**config.mk**
```make
export PLATFORM = ihp-sg13g2
export DESIGN_NAME = pc_sequencer
export DESIGN_NICKNAME = d
export VERILOG_FILES = /design/src/rtl/pc_sequencer.sv
export SDC_FILE = /design/constraint.sdc
export NUM_CORES = 1
export LEC_CHECK = 0
export ABC_AREA = 0
export BUFFER_PORTS_ARGS = -buffer_cell sg13g2_buf_1
export CAP_MARGIN = 40
export CORE_AREA = 18 18 81 84
export CTS_BUF_LIST = sg13g2_buf_8
export DETAILED_ROUTE_END_ITERATION = 10
export DIE_AREA = 0 0 99 102
export MAX_ROUTING_LAYER = Metal4
export SLEW_MARGIN = 20
export SYNTH_ARGS = -nofsm -noshare
export SYNTH_HDL_FRONTEND = slang
export SYNTH_SLANG_ARGS = --single-unit
```
**constraint.sdc**
```tcl
create_clock -name clock -period 2.2 [get_ports clock]
set_input_delay 0.22 -clock clock [delete_from_list [all_inputs] [get_ports clock]]
set_output_delay 0.22 -clock clock [all_outputs]
set_load 0.03 [all_outputs]
```
**src/rtl/pc_sequencer.sv**
```systemverilog
// pc_sequencer: IDLE/FETCH/EXEC/HALT program-counter sequencer driving an instruction-memory handshake.
// Define PC_SEQ_RET_STACK_EN to build the call/return stack; without it call only jumps and ret only increments.
module pc_sequencer #(
   parameter int ADDR_W      = 4,
   parameter int STACK_DEPTH = 4
) (
   input  logic              clock,
   input  logic              reset,
   input  logic              start,
   output logic              imem_req,
   input  logic              imem_ack,
   output logic [ADDR_W-1:0] imem_addr,
   output logic              instr_valid,
   input  logic              branch_take,
   input  logic [ADDR_W-1:0] branch_target,
   input  logic              call,
   input  logic              ret,
   input  logic              halt_in,
   output logic [ADDR_W-1:0] pc,
   output logic              tc,
   output logic              stack_err,
   output logic [1:0]        state
);

   typedef enum logic [1:0] {
      S_IDLE  = 2'd0,
      S_FETCH = 2'd1,
      S_EXEC  = 2'd2,
      S_HALT  = 2'd3
   } state_t;

   typedef enum logic [2:0] {
      ACT_NONE,
      ACT_HALT,
      ACT_RET,
      ACT_CALL,
      ACT_JUMP,
      ACT_INC
   } action_t;

   state_t            cur_state;
   state_t            nxt_state;
   action_t           action;
   logic [ADDR_W-1:0] pc_inc;
   logic [ADDR_W-1:0] pc_nxt;
   logic [ADDR_W-1:0] ret_addr;

   assign pc_inc = pc + ADDR_W'(1);

   // Control inputs are only looked at in EXEC, resolved in a fixed priority.
   // NOTE: every always_comb output gets a default first so no path can infer a latch.
   always_comb begin
      action = ACT_NONE;
      if (cur_state == S_EXEC) begin
         if (halt_in)          action = ACT_HALT;
         else if (ret)         action = ACT_RET;
         else if (call)        action = ACT_CALL;
         else if (branch_take) action = ACT_JUMP;
         else                  action = ACT_INC;
      end
   end

   always_comb begin
      nxt_state = cur_state;
      case (cur_state)
         S_IDLE:  if (start) nxt_state = S_FETCH;
         S_FETCH: if (imem_ack) nxt_state = S_EXEC;
         S_EXEC:  nxt_state = (action == ACT_HALT) ? S_HALT : S_FETCH;
         S_HALT:  nxt_state = S_HALT;
         default: nxt_state = S_IDLE;
      endcase
   end

   always_comb begin
      pc_nxt = pc;
      case (action)
         ACT_RET:            pc_nxt = ret_addr;
         ACT_CALL, ACT_JUMP: pc_nxt = branch_target;
         ACT_INC:            pc_nxt = pc_inc;
         default:            pc_nxt = pc;
      endcase
   end

   // NOTE: registers use non-blocking assignments so every flop samples pre-edge values.
   always_ff @(posedge clock) begin
      if (reset) begin
         cur_state <= S_IDLE;
         pc        <= '0;
      end else begin
         cur_state <= nxt_state;
         pc        <= pc_nxt;
      end
   end

`ifdef PC_SEQ_RET_STACK_EN
   localparam int SP_W  = $clog2(STACK_DEPTH + 1);
   localparam int IDX_W = (STACK_DEPTH > 1) ? $clog2(STACK_DEPTH) : 1;

   logic [ADDR_W-1:0] stack_mem [STACK_DEPTH];
   logic [SP_W-1:0]   sp;
   logic [IDX_W-1:0]  push_idx;
   logic [IDX_W-1:0]  top_idx;
   logic              stack_full;
   logic              stack_empty;
   logic              err_q;

   assign stack_full  = (sp == SP_W'(STACK_DEPTH));
   assign stack_empty = (sp == '0);
   assign push_idx    = IDX_W'(sp);
   assign top_idx     = IDX_W'(sp - SP_W'(1));

   // An empty-stack return falls through to the next instruction.
   assign ret_addr  = stack_empty ? pc_inc : stack_mem[top_idx];
   assign stack_err = err_q;

   // NOTE: the stack storage has no reset; sp == 0 already marks every entry invalid.
   always_ff @(posedge clock) begin
      if (action == ACT_CALL && !stack_full) begin
         stack_mem[push_idx] <= pc_inc;
      end
   end

   always_ff @(posedge clock) begin
      if (reset) begin
         sp    <= '0;
         err_q <= 1'b0;
      end else if (action == ACT_CALL) begin
         if (stack_full) err_q <= 1'b1;
         else            sp    <= sp + SP_W'(1);
      end else if (action == ACT_RET) begin
         if (stack_empty) err_q <= 1'b1;
         else             sp    <= sp - SP_W'(1);
      end
   end
`else
   assign ret_addr  = pc_inc;
   assign stack_err = 1'b0;
`endif

   assign imem_req    = (cur_state == S_FETCH);
   assign instr_valid = (cur_state == S_EXEC);
   assign imem_addr   = pc;
   assign tc          = &pc;
   assign state       = cur_state;

endmodule
```
-- Word-level counts from Yosys, hierarchy flattened
Cells that the tools add are included.
- $add $sub $neg: 1
- equal/unequal tests: 10
- multiplexer cells: 10
- reductions and logical operators: 6
- operators with widths (kind ; count):
    two-way mux 3 bit ; 4
    one-hot mux 2 bit (4 select lines) ; 1
    one-hot mux 4 bit (2 select lines) ; 1
    == test 3 x 2 -> 1 bit (second input constant) ; 2
    == test 3 bit (second input constant) ; 2
    two-way mux 2 bit ; 3
    adder 4 x 1 -> 4 bit (second input constant) ; 1
    == test 2 bit (second input constant) ; 2
    AND reduction 4 bit ; 1
    OR reduction 2 bit ; 2
    == test 3 x 1 -> 1 bit (second input constant) ; 1
    == test 2 x 1 -> 1 bit (second input constant) ; 1
    logical NOT 2 bit ; 1
    inequality test 2 x 1 -> 1 bit (second input constant) ; 1
    inequality test 2 bit (second input constant) ; 1
    AND reduction 2 bit ; 1
    nonzero test 2 bit ; 1
    two-way mux 1 bit ; 1
- bits in registers: 6
- input bits: 12
- output and inout port bits: 14
- logic and storage cells: 29

-- Depth between registers and ports, before layout
Gate-level depths: netlist of run 1.
- depth after elaboration: 8
- gate-level depth with buffers: 5
- mapped depth without buffers: 4

-- Worst setup path after synthesis of run 1
Ideal clock, no wire load.
- path kind: reg2reg
- from: reg cur_state[1], in the netlist state[1]
- to: reg pc[0], in the netlist imem_addr[0]
- setup time: 0.138 ns
- arrival: 0.871 ns
- data required time: 2.062 ns
- setup slack: 1.190 ns
- cell stages (with the launch flop): 5
- buffers on the path: 0
- clock period less this slack: 1.010 ns
- cells stage by stage: dfrbpq_1 > nor2b_2 > nor2b_2 > o21ai_1 > a221oi_1
- word-level cells in the longest chain between the ends: 5
- elaborated cells on any way between the ends: 10
- those cells by class: eq/ne (5); mux (2); reduce/logical (3)
- RTL lines (what ; line ; source):
    start: declaration ; 41 ; state_t cur_state;
    start signal: assignment ; 90 ; cur_state <= nxt_state;
    == test 2 bit * ; -- ;
    named net instr_valid ; 13 ; output logic instr_valid,
    two-way mux 3 bit * ; 54 ; if (cur_state == S_EXEC) begin
    == test 3 x 2 -> 1 bit / == test 3 bit (equally long branches) ; 76 ; case (action)
    OR reduction 2 bit, on equally long branches ; -- ;
    one-hot mux 4 bit (2 select lines) / nonzero test 2 bit (equally long branches) ; -- ;
    end signal: assignment ; 91 ; pc <= pc_nxt;
    end: declaration ; 19 ; output logic [ADDR_W-1:0] pc,
Mark *: on every way through the listed nets, which the timed path passes. The rest lies on a longest branch.
A chain may end at the register's enable or synchronous reset.

-- Final worst setup path of run 1
- from: reg pc[0], in the netlist imem_addr[0]
- to: out tc
- word-level cells in the longest chain between the ends: 1
- RTL lines (what ; line ; source):
    AND reduction 4 bit ; 143 ; assign tc = &pc;
    end: declaration ; 20 ; output logic tc,
No other way between the ends.

==> results of run 1 <==
==> layout make-up <==
cell class                 count  share of cell area
timing repair buffer          24               0.173
multi-input combinational     38               0.381
clock buffer                   3              0.0704
sequential                     6               0.292
inverter                       6              0.0325
tie                            7              0.0505
==> cells by family (layout without fill, tap and decap cells) <==
logic type | Yosys count | count (layout) | synth area share
AOI/OAI and AO/OA | 17 | 17 | 0.206
buffers and inverters | 12 | 33 | 0.118
DFF | 6 | 6 | 0.375
muxes | 2 | 2 | 0.0463
other | 2 | 7 | 0.0185
and+or+nand+nor | 19 | 19 | 0.236
==> power groups by stage <==
stage	registers [W]	logic [W]	clock network, W
after detailed placement	0.000157	0.0000347	0
after floorplan	0.000160	0.0000219	0
after CTS	0.000156	0.0000348	0.000134
after global placement	0.000157	0.0000345	0
after global routing	0.000157	0.0000384	0.000140
final	0.000156	0.0000348	0.000132
==> registers in the layout, summed over array words and instances (netlist names) <==
| register | cells |
|---|---|
| state | 2 |
| imem_addr | 4 |
==> synthesized netlist by cell type <==
library cell  n  area share
a21oi_1       6       0.069
a221oi_1      1       0.019
a22oi_1       1       0.014
and2_1        1       0.012
and3_1        2       0.032
buf_1         5       0.046
buf_8         1       0.030
dfrbpq_1      6        0.38
inv_1         6       0.042
mux2_1        2       0.046
nand2_1       2       0.019
nand2_2       1       0.014
nand2b_1      3       0.035
nand3_1       2       0.023
nand3b_1      1       0.016
nor2_1        2       0.019
nor2b_1       2       0.023
nor2b_2       2       0.032
o21ai_1       9        0.10
or2_1         1       0.012
tiehi         1      0.0093
tielo         1      0.0093
==> metal layers <==
| metal | GRT usage | vias up | wire length [um] |
|---|---|---|---|
| Metal1 | - | 239 | - |
| Metal2 | 0.0508 | 188 | 756 |
| Metal3 | 0.0524 | 12 | 1020 |
| Metal4 | 0 | 0 | 34 |
| Metal5 | - | - | 0 |
==> worst reg2reg max path: stages, from the launching register on <==
cell and delay [ps]:
dfrbpq_1 220, nor2b_2 150, nor2b_2 150, o21ai_1 60, a221oi_1 140
==> how the worst min path moves through the flow <==
stage                           startpoint           end
after detailed placement          state[1]      state[0]
final                     branch_target[0]  imem_addr[0]
after CTS                          halt_in      state[1]
after global routing      branch_target[0]  imem_addr[0]
after global placement            state[1]      state[0]
after floorplan                      reset  imem_addr[2]
==> per-stage QoR <==
stage / power [W] / cell area, um2
2_1_floorplan: 0.000182 / 820
3_3_place_gp: 0.000191 / 934
3_5_place_dp: 0.000192 / 934
4_1_cts: 0.000325 / 1010
5_1_grt: 0.000335 / 1010
6_report: 0.000323 / 1010
==> results by group, run 1 <==
Timing
  – RSZ-0062 raised after global routing: no
  – Worst setup margin: between 1000 and 1500 ps
  – Hold slack: around 320 ps
  – Max-fanout violation count: 0
  – Worst clock skew: approximately 1.5 ps
  – Crit path time final: ~1000 ps
  – Count of final hold-check violations: 0
  – Transition time of the tightest slew-check pin: about 150 ps
  – Slew HR: 0.939
  – Final worst path period share: 0.469
  – Setup violators final: 0
  – Max Slew Vio Count: 0
  – Fin Setup TNS: 0 ps
  – Fmax: around 0.97 GHz

Worst setup path
  – Critical Path Sink Type: output port
  – CP delay by family, top: simple AND/OR/NAND/NOR gates
  – WP buf/inv: 1
  – Crit path largest cell delay: between 200 and 250 ps
  – CP startpoint: imem_addr[0]
  – CP Max Fanout: 7
  – Worst flop-to-flop path startpoint: state[1]
  – Crit-path cells: and2_1 > and3_1 > buf_1
  – R2R depth: 4
  – CP startpoint kind: flop
  – R2r endpoint: imem_addr[0]
  – R2r setup slk: between 1000 and 1500 ps
  – Cell count along the critical path: 3
  – Crit path required time: around 2000 ps
  – WP data arrival: between 800 and 900 ps
  – Crit Path Class: reg -> out
  – Slowest CP cell: dfrbpq_1
  – Critical Path End: tc

Power and ir drop
  – Power per cell area: between 300 and 400 nW/um2
  – Pleak: 188 nW
  – Clk pwr share: 0.409
  – NetSw: about 0.000057 W
  – Sw Share: 0.177
  – Reg power frac: 0.483
  – Peak supply drop: roughly 0.00062 V
  – Cell Int Power: roughly 0.00027 W
  – Logic pwr share: 0.108

Synthesis
  – Cell Area, Synth: 784 um2
  – Syn Area/Cell: about 14 um2
  – Seq/Total Area, Yosys: 0.375
  – Register bit total from synthesis: 6
  – Gate Count Post-Synth: 58
  – Number of synthesis warnings: 1
  – Post-synthesis cell type count: 22

Clock tree
  – CTS clk-pin slew, worst paths: 20 ps
  – TritonCTS clock tree: done
  – Post-CTS Resized: 0
  – H-tree depth: 1
  – Hold-fix buffers at CTS: 0
  – TritonCTS Buffers: 3
  – Root Driver: buf_8
  – Setup Buffers After CTS: 0
  – Clock Latency Late Sink: 120 ps
  – # clock sinks: 6
  – CTS Buffer Depth: 2

Finish
  – Most frequent cells in the layout: buf_1 (24), o21ai_1 (9)
  – Layout area overhead: 28.2%
  – Post-route core utilization: 0.251
  – Antenna Cells: 0
  – Fill count: ~300
  – Cell Count, Final, Fillers Out: between 80 and 90
  – Share of layout cells above drive strength 1: 0.0714
  – Reg area: roughly 300 um2
  – Net count, final: 98
  – Footprint of the multi-input gates: around 380 um2
  – Most common cell after layout, fill and taps aside: buf_1

Min path
  – Worst Hold Depth: 3
  – Tightest Hold Check Type: in -> reg

Outcome
  – Outcome: completed

Placed design
  – Post-DP HPWL: around 1500 um
  – IO Port Bufs: 24
  – Routability congestion estimate: between 0.6 and 0.7
  – Setup WS pre-CTS: 1290 ps
  – Cells after DPL: 81

Floorplanning
  – Die width: 99 um
  – Num rows: 17
  – IO Count: 26
  – Chip height: slightly above 100 um
  – Num tapcells: 0
  – Initial Utilization: 0.195
  – Die footprint: around 10,000 um2
  – Core ar.: 4010 um2

Global routing
  – Overflow after GRT: 0
  – Largest net degree at the start of global routing: 8
  – Gr usage total: 0.0359
  – Number of global-route vias before repair: approximately 480
  – First-pass GRT wire length: around 2800 um
  – Initial antenna violation count: 0

Drt
  – Routed wire per std cell: 21.5 um
  – Final wirelength: about 1800 um
  – Vias/cell: roughly 5.2
  – Pre-antenna DRT Iters: 4
  – Violation count after the first detailed-route iteration: 15
  – Residual DRC: 0
  – DR vias: roughly 440
  – Antenna viol nets, final: 0

Run
  – Max Cap Viol: 0
No activity file was read; power rests on OpenSTA's default activity.
==> run 2: changes to the inputs <==
==> constraint.sdc (replaced) <==
create_clock -name clock -period 0.9 [get_ports clock]
set_input_delay 0.09 -clock clock [delete_from_list [all_inputs] [get_ports clock]]
set_output_delay 0.09 -clock clock [all_outputs]
set_load 0.03 [all_outputs]
==> results by group, run 2 (synthesis results as in run 1) <==
Outcome
  – Outcome: completed

Worst setup path
  – R2r setup slk: around 70 ps
  – CP delay by family, top: simple AND/OR/NAND/NOR gates
  – WP buf/inv: 1
  – CP startpoint kind: flop
  – Crit path largest cell delay: ~200 ps
  – Critical Path Sink Type: output port
  – WP data arrival: 740 ps
  – CP Max Fanout: 4
  – R2R depth: 4
  – Crit-path cells: and2_1 > and3_1 > buf_1
  – Worst flop-to-flop path startpoint: state[1]
  – R2r endpoint: imem_addr[0]
  – Slowest CP cell: dfrbpq_1
  – Cell count along the critical path: 3
  – Crit path required time: roughly 810 ps
  – Crit Path Class: reg -> out

Drt
  – Routed wire per std cell: 21.3 um
  – Violation count after the first detailed-route iteration: between 40 and 50
  – Final wirelength: between 1500 and 2000 um
  – Antenna viol nets, final: 0
  – DR vias: about 450
  – Residual DRC: 0
  – Vias/cell: approximately 5.1
  – Pre-antenna DRT Iters: 4

Finish
  – Antenna Cells: 0
  – Net count, final: between 100 and 150
  – Most common cell after layout, fill and taps aside: buf_1
  – Layout area overhead: 32.6%
  – Max reg flops: 4
  – Cell Count, Final, Fillers Out: ~90
  – Share of layout cells above drive strength 1: 0.0909
  – Reg area: around 300 um2
  – Fill count: 291
  – Footprint of the multi-input gates: 388 um2
  – Final instance area: around 1000 um2
  – Most frequent cells in the layout: buf_1 (27), o21ai_1 (9), inv_1 (7)
  – Post-route core utilization: 0.259

Power and ir drop
  – Pleak: 187 nW
  – Cell Int Power: 0.000656 W
  – Peak supply drop: roughly 0.004 V
  – Clk pwr share: 0.415
  – NetSw: between 0.0001 and 0.00015 W
  – Reg power frac: 0.471
  – Power per cell area: 773 nW/um2
  – Sw Share: 0.184
  – Logic pwr share: 0.114

Placed design
  – Cells after DPL: 84
  – IO Port Bufs: 24
  – Routability congestion estimate: about 0.61
  – Post-DP HPWL: between 1500 and 2000 um
  – Dpl cell area: between 900 and 1000 um2

Min path
  – WHS Endpoint: imem_addr[0]
  – Tightest Hold Check Type: in -> reg
  – Hold wc startpoint: branch_target[0]
  – Worst Hold Depth: 3

Clock tree
  – H-tree depth: 1
  – CTS Buffer Depth: 2
  – Clock Latency Late Sink: 120 ps
  – CTS clk-pin slew, worst paths: ~20 ps
  – Root Driver: buf_8
  – Setup Buffers After CTS: 0
  – # clock sinks: 6
  – Hold-fix buffers at CTS: 0
  – TritonCTS Buffers: 3
  – TritonCTS clock tree: done
  – Post-CTS Resized: 0

Global routing
  – First-pass GRT wire length: between 2000 and 3000 um
  – Number of global-route vias before repair: approximately 480
  – Initial antenna violation count: 0
  – Overflow after GRT: 0
  – Largest net degree at the start of global routing: 8
  – Gr usage total: 0.0393

Floorplanning
  – IO Count: 26
  – Die width: around 100 um
  – Core ar.: roughly 4000 um2
  – Die footprint: just over 10,000 um2
  – Initial Utilization: 0.195
  – Chip height: a little over 100 um
  – Num tapcells: 0
  – Num rows: 17

Timing
  – Slew HR: 0.941
  – Count of final hold-check violations: 0
  – RSZ-0062 raised after global routing: no
  – Max Slew Vio Count: 0
  – Transition time of the tightest slew-check pin: roughly 150 ps
  – Worst clock skew: 1.92 ps
  – Hold slack: 177 ps
  – Fmax: ~1.2 GHz
  – Crit path time final: 830 ps
  – Max-fanout violation count: 0
  – Final worst path period share: 0.922
  – Setup violators final: 0

Run
  – Max Cap Viol: 0
-- run 2: cell types whose count changed in the layout (fill, tap and decap cells not counted), sizes merged --
cell | previous run | this run
inv | 6 | 7
buf | 27 | 30
-- run 2: cell type report --
type	instances	area share
Sequential cell	6	0.284
Tie cell	7	0.0489
Timing Repair Buffer	27	0.188
Multi-Input combinational cell	38	0.373
Clock inverter	1	0.00524
Inverter	6	0.0314
Clock buffer	3	0.0681
-- run 2: how the worst max path moves through the flow --
stage | startpoint | end
finish | imem_addr[0] | tc
global route | state[1] | imem_addr[0]
CTS | imem_addr[0] | tc
detailed placement | state[1] | imem_addr[0]
global placement | state[1] | imem_addr[0]
floorplan | state[1] | imem_addr[0]
-- run 2: through the flow --
stage / setup slack [ps] / total power (W) / setup TNS [ps]
finish: 70.5 / 0.000804 / 0
global route: 24.8 / 0.000838 / 0
CTS: 57.4 / 0.000808 / 0
detailed placement: 84.0 / 0.000473 / 0
global placement: 93.2 / 0.000471 / 0
floorplan: -24.3 / 0.000445 / -24.3
-- run 2: worst register-to-register path: cells and delay by family, from the launching register on --
| kind | cells | stage delay, ps |
|---|---|---|
| AO/OA/AOI/OAI | 2 | 200 |
| flip-flops | 1 | 200 |
| AND/OR/NAND/NOR | 2 | 290 |
-- run 2: per-layer routing --
| metal | vias to the layer above | wire length [um] | GRT usage |
|---|---|---|---|
| Metal5 | - | 0 | - |
| Metal4 | 0 | 5 | 0 |
| Metal3 | 4 | 1030 | 0.0498 |
| Metal2 | 197 | 845 | 0.0654 |
| Metal1 | 247 | - | - |
-- run 2: power by group through the flow --
stage | clock network, W | logic [W] | registers (W)
global placement | 0 | 0.0000898 | 0.000381
finish | 0.000334 | 0.0000915 | 0.000379
floorplan | 0 | 0.0000535 | 0.000392
global route | 0.000355 | 0.000104 | 0.000379
CTS | 0.000338 | 0.0000916 | 0.000379
detailed placement | 0 | 0.0000913 | 0.000382
